File: src/rtl/sd2_ramp_dac.sv
`timescale 1ns/1ps
// Second-order delta-sigma DAC for the 8-bit audio mix, with a soft-mute gain ramp.
// One clock from an enabled edge to o_do. i_ce=0 freezes every register.
module sd2_ramp_dac #(
  parameter int DW       = 8,
  parameter int IW       = 12,
  parameter int RAMP_DIV = 64
) (
  input  logic          i_clock,
  input  logic          i_reset,
  input  logic          i_ce,
  input  logic [DW-1:0] i_di,
  input  logic          i_mute,
  output logic          o_do,
  output logic          o_ramping,
  output logic [7:0]    o_gain
);

  localparam int CW = (RAMP_DIV > 1) ? $clog2(RAMP_DIV) : 1;
  localparam int SW = IW + 2;
  localparam logic [CW-1:0]        CNT_LAST = CW'(RAMP_DIV - 1);
  localparam logic signed [SW-1:0] SAT_MAX  = SW'(2**(IW-1) - 1);
  localparam logic signed [SW-1:0] SAT_MIN  = -SAT_MAX;
  localparam logic signed [SW-1:0] FB_MAG   = SW'(2**(DW-1));

  typedef enum logic [1:0] {
    ST_MUTED     = 2'd0,
    ST_RAMP_UP   = 2'd1,
    ST_RUN       = 2'd2,
    ST_RAMP_DOWN = 2'd3
  } state_t;

  state_t                r_state;
  state_t                w_state_nxt;
  logic [7:0]            r_gain;
  logic [7:0]            w_gain_nxt;
  logic [CW-1:0]         r_cnt;
  logic [CW-1:0]         w_cnt_nxt;
  logic [CW-1:0]         w_cnt_inc;
  logic                  w_step;

  logic signed [IW-1:0]  r_int1;
  logic signed [IW-1:0]  r_int2;
  logic                  r_do;
  logic signed [DW-1:0]  w_s;
  logic signed [DW+8:0]  w_prod;
  logic signed [SW-1:0]  w_x;
  logic signed [SW-1:0]  w_fb;
  logic signed [SW-1:0]  w_sum1;
  logic signed [SW-1:0]  w_sum2;
  logic signed [IW-1:0]  w_int1_nxt;
  logic signed [IW-1:0]  w_int2_nxt;

  function automatic logic signed [IW-1:0] sat(input logic signed [SW-1:0] v);
    if (v > SAT_MAX)
      return IW'(SAT_MAX);
    else if (v < SAT_MIN)
      return IW'(SAT_MIN);
    else
      return IW'(v);
  endfunction

  // Offset-binary to two's complement; the >>>9 keeps |x| at half of the feedback step.
  assign w_s        = {~i_di[DW-1], i_di[DW-2:0]};
  assign w_prod     = w_s * $signed({1'b0, r_gain});
  assign w_x        = SW'(w_prod >>> 9);
  assign w_fb       = r_do ? FB_MAG : -FB_MAG;
  assign w_sum1     = SW'(r_int1) + w_x - w_fb;
  assign w_int1_nxt = sat(w_sum1);
  assign w_sum2     = SW'(r_int2) + SW'(w_int1_nxt) - w_fb;
  assign w_int2_nxt = sat(w_sum2);

  always_ff @(posedge i_clock) begin
    if (i_reset) begin
      r_int1 <= '0;
      r_int2 <= '0;
      r_do   <= 1'b0;
    end else if (i_ce) begin
      r_int1 <= w_int1_nxt;
      r_int2 <= w_int2_nxt;
      r_do   <= ~w_int2_nxt[IW-1];
    end
  end

  always_ff @(posedge i_clock) begin
    if (i_reset) begin
      r_state <= ST_MUTED;
      r_gain  <= 8'd0;
      r_cnt   <= '0;
    end else if (i_ce) begin
      r_state <= w_state_nxt;
      r_gain  <= w_gain_nxt;
      r_cnt   <= w_cnt_nxt;
    end
  end

  assign w_step    = (r_cnt == CNT_LAST);
  assign w_cnt_inc = w_step ? '0 : r_cnt + CW'(1);

  // Reversing direction mid-ramp keeps gain and counter so the fade stays continuous.
  always_comb begin
    w_state_nxt = r_state;
    w_gain_nxt  = r_gain;
    w_cnt_nxt   = r_cnt;
    case (r_state)
      ST_MUTED: begin
        if (!i_mute) begin
          w_state_nxt = ST_RAMP_UP;
          w_cnt_nxt   = '0;
        end
      end
      ST_RAMP_UP: begin
        if (i_mute) begin
          w_state_nxt = ST_RAMP_DOWN;
        end else begin
          w_cnt_nxt = w_cnt_inc;
          if (w_step) begin
            w_gain_nxt = r_gain + 8'd1;
            if (r_gain == 8'd254)
              w_state_nxt = ST_RUN;
          end
        end
      end
      ST_RUN: begin
        if (i_mute)
          w_state_nxt = ST_RAMP_DOWN;
      end
      ST_RAMP_DOWN: begin
        if (!i_mute) begin
          w_state_nxt = ST_RAMP_UP;
        end else begin
          w_cnt_nxt = w_cnt_inc;
          if (w_step) begin
            w_gain_nxt = r_gain - 8'd1;
            if (r_gain == 8'd1)
              w_state_nxt = ST_MUTED;
          end
        end
      end
      default: w_state_nxt = ST_MUTED;
    endcase
  end

  always_comb begin
    o_ramping = (r_state == ST_RAMP_UP) || (r_state == ST_RAMP_DOWN);
  end

  assign o_do   = r_do;
  assign o_gain = r_gain;

endmodule

File: config.mk
export PLATFORM = asap7
export DESIGN_NAME = sd2_ramp_dac
export DESIGN_NICKNAME = d
export VERILOG_FILES = /design/src/rtl/sd2_ramp_dac.sv
export SDC_FILE = /design/constraint.sdc
export NUM_CORES = 1
export LEC_CHECK = 0
export BUFFER_PORTS_ARGS = -buffer_cell BUFx4_ASAP7_75t_R
export CAP_MARGIN = 20
export CORE_ASPECT_RATIO = 0.75
export CORE_UTILIZATION = 35
export CORNER = WC
export CTS_CLUSTER_DIAMETER = 20
export DETAILED_ROUTE_END_ITERATION = 16
export PLACE_DENSITY_LB_ADDON = 0.25
export RECOVER_POWER = 100
export SLEW_MARGIN = 20
export SYNTH_ARGS = -nofsm -noshare
export SYNTH_HDL_FRONTEND = slang
export SYNTH_SLANG_ARGS = --single-unit
File: constraint.sdc
# times in ps, capacitances in fF
create_clock -name i_clock -period 2180 [get_ports i_clock]
set_clock_uncertainty 5 [all_clocks]
set_input_delay 327 -clock i_clock [delete_from_list [all_inputs] [get_ports i_clock]]
set_output_delay 327 -clock i_clock [all_outputs]
set_load 1 [all_outputs]
==> metrics.yaml, run 1 <==
status:
  outcome: "complete, no violations"
synth:
  synth_seq_cells: 41
  syn_area_um2: 110.5
  ys_seq_area_share_pct: 10.82
  synth.avg_cell_area_um2: 0.1157
  synthCells: 955
  synth_area_leaders: "DFFHQNx1 (11%), XNOR2x2 (9.6%), AND2x2 (7.3%)"
  yosysTopAreaCellShare_pct: 10.82
  synth_nets: 1005
  synthDistinctLibCells: 48
  yosysTopAreaCell: "DFFHQNx1"
  yosys_warnings: 1
critical_path:
  crit_required_ps: 2255
  r2r-start: "o_gain[6]$_SDFFE_PP0P_"
  cp.buffers_inverters: 8
  cpLargestDelayFamily: "compound AO/OA/AOI/OAI gates"
  max_stage_delay_ps: 95
  path_max_fanout: 5
  r2r_cells: 42
  cp-startpoint: "i_di[0]"
  crit_type: "in2reg"
  cpMaxStageDelayCell: "FAx1"
  critPathArrivalTime_ps: 2234
  reg2reg_to: "r_int2[5]$_SDFFE_PP0P_"
  startpoint_type: "input port"
  reg2reg_slack_ps: 125
  end_kind: "flop"
  cp_num_cells: 42
clocking:
  clock_tree.buffer_depth: 2
  clkLatencyLatePin_ps: 83
  htree_levels: 2
  cts_root_buffer: "BUFx4"
  path_clk_slew_ps: 37
  cts_tree: "done"
  cts_hold_buffers: 0
  numCtsBuffers: 5
  cts_sinks: 41
routing:
  viasPerCell: 7.018
  first_pass_iters: 4
  post_drt_wl_per_cell_um: 1.935
  wl_um: 2453
  first_iter_violations: 197
  drc: 0
  vias: 8899
  ant_nets: 0
sta:
  post-route-period-util_pct: 99.05
  layout_min_cycle_time_ps: 2159
  setup_ws_ps: 20.81
  slew_violations: 0
  hold_viol_final: 0
  clock.fmax_mhz: 463.1
  tightest_slew_ps: 194.8
  max_slew_margin_pct: 39.14
  setup_viol: 0
  rsz0062_at_grt: "yes"
global_route:
  grt_pass1_vias: 7821
  grt_first_pass_wirelength_um: 3874
  grt_max_degree: 25
  grt_overflow: 0
  gr-usage-all-layers_pct: 7.489
worst_hold_path:
  whs_path_depth: 1
  hold_path_end: "r_int2[0]$_SDFFE_PP0P_"
  hp-class: "reg2reg"
  hold_start: "r_int2[0]$_SDFFE_PP0P_"
floorplanning:
  chipWidth_um: 22.52
  die_height_um: 17.39
  ios: 22
  std_cell_rows: 56
  core_um2: 309.4
  design.die.area_um2: 391.4
  initial_utilization_pct: 35.70
placed_design:
  dp_slack_ps: -147.0
  dpl.hpwl_um: 2029
  gp_congestion: 0.5832
  place_inst: 1244
  io_buffers: 21
layout:
  fin_util_pct: 42.04
  diodes: 0
  fin_cells: 1268
  post_route_cells_drive_above_1_share_pct: 52.68
  syn_to_final_growth_pct: 17.74
  nNetsFinal: 1205
job:
  maxCapViolations: 0
==> cell usage after synthesis, drive strengths merged <==
| library cell | instances |
|---|---|
| INV | 114 |
| AND2 | 93 |
| XNOR2 | 74 |
| NAND2 | 65 |
| BUF | 63 |
| OR3 | 63 |
| AO21 | 52 |
| OA211 | 46 |
| DFFHQN | 41 |
| FA | 38 |
| AND3 | 36 |
| OR2 | 32 |
| NOR2 | 29 |
| OA21 | 29 |
| AOI21 | 19 |
| MAJ | 18 |
| OAI21 | 16 |
| OR4 | 15 |
| XOR2 | 15 |
| OA31 | 12 |
| AO31 | 10 |
| NOR3 | 10 |
| AOI211 | 8 |
| OR5 | 8 |
| AND5 | 7 |
| AO211 | 7 |
| NAND3 | 7 |
| AND4 | 5 |
| AOI221 | 5 |
| AO221 | 4 |
| AO32 | 3 |
| AO22 | 2 |
| AOI22 | 2 |
| OA22 | 2 |
| OA33 | 2 |
| OAI22 | 2 |
| AO33 | 1 |
==> final cells by class <==
cell class	instances	area, um^2
Fill cell	1560	179.4
Multi-Input combinational cell	738	88.30
Timing Repair Buffer	255	20.60
Sequential cell	41	11.96
Inverter	114	5.190
Tap cell	112	3.266
Clock buffer	7	0.6998
Clock inverter	1	0.07290
==> sequential cells by signal (all words and copies together) (netlist names) <==
register and count:
o_gain 8, o_do 1, r_int2 12, r_cnt 6, r_int1 12, r_state 2
==> what timing repair did <==
| action | in CTS | in global routing |
|---|---|---|
| setup endpoints to repair | 11 | 11 |
| gates resized for setup | 1 | 26 |
| setup buffers | 6 | 8 |
| pin swaps | 10 | 39 |
| cloned | 0 | 2 |
==> worst max path at each step <==
| stage | end | slack, ps |
|---|---|---|
| 2_1_floorplan | r_int2[10]$_SDFFE_PP0P_ | -155 |
| 5_1_grt | r_int2[5]$_SDFFE_PP0P_ | -35 |
| 3_3_place_gp | r_int2[8]$_SDFFE_PP0P_ | -122 |
| 6_report | r_int2[5]$_SDFFE_PP0P_ | 21 |
| 3_5_place_dp | r_int2[9]$_SDFFE_PP0P_ | -147 |
| 4_1_cts | r_int2[10]$_SDFFE_PP0P_ | 6 |
==> worst reg2reg max path: cells and delay by family (launching register included) <==
| kind | cells | stage delay (ps) |
|---|---|---|
| AND/OR/NAND/NOR | 12 | 562 |
| XOR/XNOR | 4 | 201 |
| AO/OA/AOI/OAI | 14 | 594 |
| buffers and inverters | 6 | 227 |
| flip-flops | 1 | 86 |
| adder cells (fa/ha/maj) | 6 | 379 |
==> stage by stage <==
step	instance area, um^2	setup TNS (ps)	hold slack [ps]
6_report	130.1	0	98.20
3_5_place_dp	127.0	-1651	96.94
4_1_cts	128.3	0	99.00
3_3_place_gp	127.0	-1337	98.39
5_1_grt	130.1	-341.1	101.1
2_1_floorplan	111.2	-1580	87.81
==> layer usage <==
layer	global-route usage, %	up-vias	wire length (um)
M4	0.8434	22	210
M7	0	-	0
M3	13.33	417	1061
M6	0	0	0
M1	-	3566	-
M2	21.66	4894	1159
M5	0.5620	0	21
==> placed cells by master (no fill, tap or decap), drive strengths merged, types with 13 or more instances in the layout <==
cell type / n
BUF: 262
INV: 115
AND2: 93
XNOR2: 74
NAND2: 65
OR3: 63
AO21: 52
OA211: 46
DFFHQN: 41
FA: 38
AND3: 36
OR2: 32
OA21: 29
NOR2: 29
AOI21: 19
MAJ: 18
OAI21: 16
OR4: 15
XOR2: 15
OA31: 13
==> cells by family (layout without fill, tap and decap cells) <==
logic type	Yosys count	in the layout	synth area share, %
AO/OA/AOI/OAI	222	223	25.77
AND/OR/NAND/NOR	370	370	31.25
adder cells (fa/ha/maj)	56	56	9.158
buffers and inverters	177	377	9.963
flip-flops	41	41	10.82
XOR/XNOR	89	89	13.04
Power of run 1 is not shown: default switching activity piles up to over one toggle a cycle in this logic, so the estimate is an artifact.
==> inputs of run 2 (changes only) <==
--- a/config.mk
+++ b/config.mk
@@ -12,7 +12,7 @@
 export CORNER = WC
 export CTS_CLUSTER_DIAMETER = 20
 export DETAILED_ROUTE_END_ITERATION = 16
-export PLACE_DENSITY_LB_ADDON = 0.25
+export PLACE_DENSITY = 0.56
 export RECOVER_POWER = 100
 export SLEW_MARGIN = 20
 export SYNTH_ARGS = -nofsm -noshare
==> run 2 against run 1 <==
  * Setup slack improved by 21 ps
  * Global-route usage barely moved
  * Worst hold slack improved by 1.0 ps
  * First-iteration DRC count rose by 1.5%
  * Cell area rose by 0.26%
  * Critical path type unchanged
  * Critical endpoint is now r_int2[2]$_SDFFE_PP0P_
  * Largest cell class unchanged
==> metrics.yaml, run 2 (same netlist as run 1, synthesis figures left out) <==
critical_path:
  crit_type: "in2reg"
  critPathArrivalTime_ps: 2214
  path_max_fanout: 7
  cpMaxStageDelayCell: "FAx1"
  max_stage_delay_ps: 93
  crit_required_ps: 2256
  end_kind: "flop"
  startpoint_type: "input port"
  crit_top_cell: "FAx1"
global_route:
  gr-usage-all-layers_pct: 7.475
  grt_pass1_vias: 7797
  grt_first_pass_wirelength_um: 3865
  grt_overflow: 0
  grt_max_degree: 23
clocking:
  cts_sinks: 41
  cts_tree: "done"
  clkLatencyLatePin_ps: 86
  htree_levels: 2
  numCtsBuffers: 5
  cts_root_buffer: "BUFx4"
  path_clk_slew_ps: 40
  clock_tree.buffer_depth: 2
layout:
  final_cell_mix: "BUFx2 (196), INVx1 (112), AND2x2 (79)"
  nNetsFinal: 1203
  fin_util_pct: 42.15
  final_common_cell: "BUFx2"
  syn_to_final_growth_pct: 18.04
  diodes: 0
  post_route_cells_drive_above_1_share_pct: 52.25
routing:
  vias: 9019
  drc: 0
  first_iter_violations: 200
  ant_nets: 0
  viasPerCell: 7.124
  wl_um: 2442
  first_pass_iters: 4
  post_drt_wl_per_cell_um: 1.929
floorplanning:
  die_height_um: 17.39
  chipWidth_um: 22.52
  std_cell_rows: 56
  design.die.area_um2: 391.4
  initial_utilization_pct: 35.70
  ios: 22
  core_um2: 309.4
sta:
  max_slew_margin_pct: 37.61
  clock.fmax_mhz: 467.7
  rsz0062_at_grt: "yes"
  hold_viol_final: 0
  slew_violations: 0
  fin_tns_setup_ps: 0
  tightest_slew_ps: 199.6
  post-route-period-util_pct: 98.07
  holdWs_ps: 99.25
  setup_viol: 0
  layout_min_cycle_time_ps: 2138
placed_design:
  gp_congestion: 0.5665
  io_buffers: 21
  dpl.hpwl_um: 2002
worst_hold_path:
  hp-class: "reg2reg"
status:
  outcome: "complete, no violations"
job:
  maxCapViolations: 0
==> run 2: cell count changes in the layout (fill, tap and decap cells not counted), moves of 2 or more <==
| cell | before | now |
|---|---|---|
| INVx1 | 109 | 112 |
| BUFx3 | 38 | 30 |
| INVx2 | 4 | 1 |
| BUFx4 | 20 | 18 |
| BUFx2 | 193 | 196 |
| AND2x2 | 83 | 79 |
| AND2x4 | 10 | 14 |
| BUFx6f | 5 | 9 |
==> run 2: through the flow <==
stage	cells	worst slack (ps)	instance area (um^2)
2_1_floorplan	955	-154.9	111.2
3_3_place_gp	1242	-96.00	127.0
3_5_place_dp	1242	-130.2	127.0
4_1_cts	1254	1.015	128.4
5_1_grt	1266	-13.32	130.4
6_report	1266	42.10	130.4
==> run 2: critical path, delay by kind of cell <==
family / cells / cell delay [ps]
buffers and inverters: 10 / 295
adders and majority gates: 8 / 522
AOI/OAI and AO/OA: 13 / 490
xor gates and xnor gates: 2 / 100
and+or+nand+nor: 11 / 470
==> run 2: final timing paths <==
kind	start	to	slack [ps]	depth (start not counted)
worst max-delay path	i_di[7]	r_int2[2]$_SDFFE_PP0P_	42	44
worst min-delay path	r_int2[0]$_SDFFE_PP0P_	r_int2[0]$_SDFFE_PP0P_	99	1
worst max register to register	o_gain[1]$_SDFFE_PP0P_	r_int2[2]$_SDFFE_PP0P_	114	43
worst min register to register	r_int2[0]$_SDFFE_PP0P_	r_int2[0]$_SDFFE_PP0P_	99	1
==> run 2: layout make-up <==
cell class / instances / area, um^2
Multi-Input combinational cell: 738 / 88.52
Timing Repair Buffer: 253 / 20.43
Clock inverter: 2 / 0.3937
Sequential cell: 41 / 11.96
Inverter: 114 / 5.147
Fill cell: 1610 / 179.0
Tap cell: 112 / 3.266
Clock buffer: 6 / 0.7144
==> run 2: repair_timing <==
action	in CTS	in global routing
endpoints found under the hold margin	0	0
pin swaps	4	41
hold buffers	0	0
gates resized for setup	0	32
setup endpoints to repair	11	11
setup buffers	4	11
cloned	0	1
==> run 2: routing by layer <==
metal	share of wire [%]	up-vias	wire [um]	GRT usage [%]
M1	-	3561	-	-
M2	48	4998	1177	21.58
M3	43	428	1054	13.07
M4	7.5	32	183	1.062
M5	1.1	0	26	0.7182
M6	0	0	0	0
M7	0	-	0	0
Power of run 2 is left out for the same reason.
==> inputs of run 3 (changes only) <==
--- a/config.mk
+++ b/config.mk
@@ -12,7 +12,6 @@
 export CORNER = WC
 export CTS_CLUSTER_DIAMETER = 20
 export DETAILED_ROUTE_END_ITERATION = 16
-export PLACE_DENSITY = 0.56
 export RECOVER_POWER = 100
 export SLEW_MARGIN = 20
 export SYNTH_ARGS = -nofsm -noshare
==> run 3 against run 2 <==
  * Count of clock-buffer cells in the layout up 1
  * Cell area down 0.60%
  * First-iteration DRC count down 38%
  * Setup slack worse by 19 ps
  * Maximum frequency down 0.87%
  * Sequential share of layout area up 0.056 points
  * Die area unchanged
  * Worst hold slack worse by 1.5 ps
  * Cell count down 0.47%
  * Via count up 0.32%
  * Sequential cell count unchanged
  * Largest cell class unchanged
==> metrics.yaml, run 3 (same netlist as run 1, synthesis figures left out) <==
status:
  outcome: "complete, no violations"
layout:
  nNetsFinal: 1197
  final_common_cell: "BUFx2"
  final_cell_mix: "BUFx2 (191), INVx1 (109), AND2x2 (83)"
  fin_cells: 1260
  fillers: 1548
  ff_latch_area_um2: 11.96
  post_route_cells_drive_above_1_share_pct: 52.53
  diodes: 0
  syn_to_final_growth_pct: 17.33
  multiInputGateArea_um2: 88.37
placed_design:
  place_inst: 1238
  io_buffers: 21
  dpl.hpwl_um: 1991
  gp_congestion: 0.5880
sta:
  rsz0062_at_grt: "yes"
  fin_tns_setup_ps: 0
  hold_viol_final: 0
  slew_violations: 0
  post-route-period-util_pct: 98.93
  clock.fmax_mhz: 463.7
  setup_viol: 0
  max_slew_margin_pct: 39.40
  tightest_slew_ps: 193.9
  layout_min_cycle_time_ps: 2157
global_route:
  grt_pass1_vias: 7941
  grt_first_pass_wirelength_um: 3832
  gr-usage-all-layers_pct: 7.346
  grt_overflow: 0
  grt_max_degree: 25
clocking:
  clock_tree.buffer_depth: 2
  clkLatencyLatePin_ps: 87
  cts_sinks: 41
  cts_tree: "done"
  numCtsBuffers: 5
  cts_root_buffer: "BUFx4"
  path_clk_slew_ps: 40
  htree_levels: 2
routing:
  drc: 0
  vias: 9048
  first_pass_iters: 5
  first_iter_violations: 125
  ant_nets: 0
  viasPerCell: 7.181
  post_drt_wl_per_cell_um: 1.927
  wl_um: 2428
critical_path:
  reg2reg_to: "r_int2[10]$_SDFFE_PP0P_"
  max_stage_delay_ps: 94
  cp-startpoint: "i_di[0]"
  end_kind: "flop"
  crit_type: "in2reg"
  r2r_cells: 42
  path_max_fanout: 5
  critPathArrivalTime_ps: 2232
  reg2reg_slack_ps: 109
  endpoint: "r_int2[10]$_SDFFE_PP0P_"
  r2r-start: "o_gain[4]$_SDFFE_PP0P_"
  crit_top_cell: "FAx1"
  cpMaxStageDelayCell: "FAx1"
  startpoint_type: "input port"
  crit_required_ps: 2256
floorplanning:
  design.die.area_um2: 391.4
  core_um2: 309.4
  std_cell_rows: 56
  die_height_um: 17.39
  chipWidth_um: 22.52
  ios: 22
  initial_utilization_pct: 35.70
worst_hold_path:
  hp-class: "reg2reg"
job:
  maxCapViolations: 0
-- run 3: cell count changes in the layout (fill, tap and decap cells not counted), moves of 2 or more --
cell    change
BUFx4f      +3
BUFx3       -4
BUFx4       +2
AND2x2      +4
AND2x4      -4
AO21x1      -2
BUFx2       -5
AO21x2      +2
INVx1       -3
INVx2       +2
-- run 3: critical path, delay by kind of cell --
| family | cells | cell delay [ps] |
|---|---|---|
| xor gates and xnor gates | 4 | 201 |
| adders and majority gates | 6 | 388 |
| and+or+nand+nor | 12 | 533 |
| buffers and inverters | 6 | 181 |
| AOI/OAI and AO/OA | 14 | 597 |
-- run 3: worst min-delay path by stage --
| stage | from | slack, ps | to | depth (start not counted) |
|---|---|---|---|---|
| after floorplan | r_int2[0]$_SDFFE_PP0P_ | 88 | r_int2[0]$_SDFFE_PP0P_ | 1 |
| after CTS | r_int2[0]$_SDFFE_PP0P_ | 98 | r_int2[0]$_SDFFE_PP0P_ | 1 |
| after global placement | r_int2[0]$_SDFFE_PP0P_ | 98 | r_int2[0]$_SDFFE_PP0P_ | 1 |
| after global routing | r_int2[0]$_SDFFE_PP0P_ | 99 | r_int2[0]$_SDFFE_PP0P_ | 1 |
| after detailed placement | r_int2[0]$_SDFFE_PP0P_ | 96 | r_int2[0]$_SDFFE_PP0P_ | 1 |
| final | r_int2[0]$_SDFFE_PP0P_ | 98 | r_int2[0]$_SDFFE_PP0P_ | 1 |
-- run 3: area by class of cell --
cell class              instances  area share (%)
inverters                     114           4.049
clock buffers                   7          0.6411
well taps                     112           2.519
flip-flops and latches         41           9.223
repair buffers                247           15.32
clock inverters                 1         0.07873
multi-input cells             738           68.17
-- run 3: metal layers --
metal  up-vias  GRT usage, %  routed length (um)  share of wire, %
M3         436         13.27                1062                44
M5           0        0.5100                  17              0.70
M4          21         1.290                 221               9.1
M7           -             0                   0                 0
M6           0             0                   0                 0
M2        5041         20.64                1126                46
M1        3550             -                   -                 -
-- run 3: what timing repair did --
item | in CTS | in global routing
hold buffers | 0 | 0
cloned | 0 | 1
setup buffers | 6 | 7
pin swaps | 11 | 38
setup endpoints to repair | 11 | 11
gates resized for setup | 0 | 20
-- run 3: metrics by stage --
step	area, um^2	setup slack, ps	hold WS, ps	util (%)
global placement	126.8	-113.6	97.94	40.98
CTS	128.2	6.422	98.32	41.44
floorplan	111.2	-154.9	87.81	-
detailed placement	126.8	-155.1	96.50	40.98
global route	129.6	-47.83	99.43	41.89
finish	129.6	23.24	97.77	41.89
Power of run 3 is left out for the same reason.
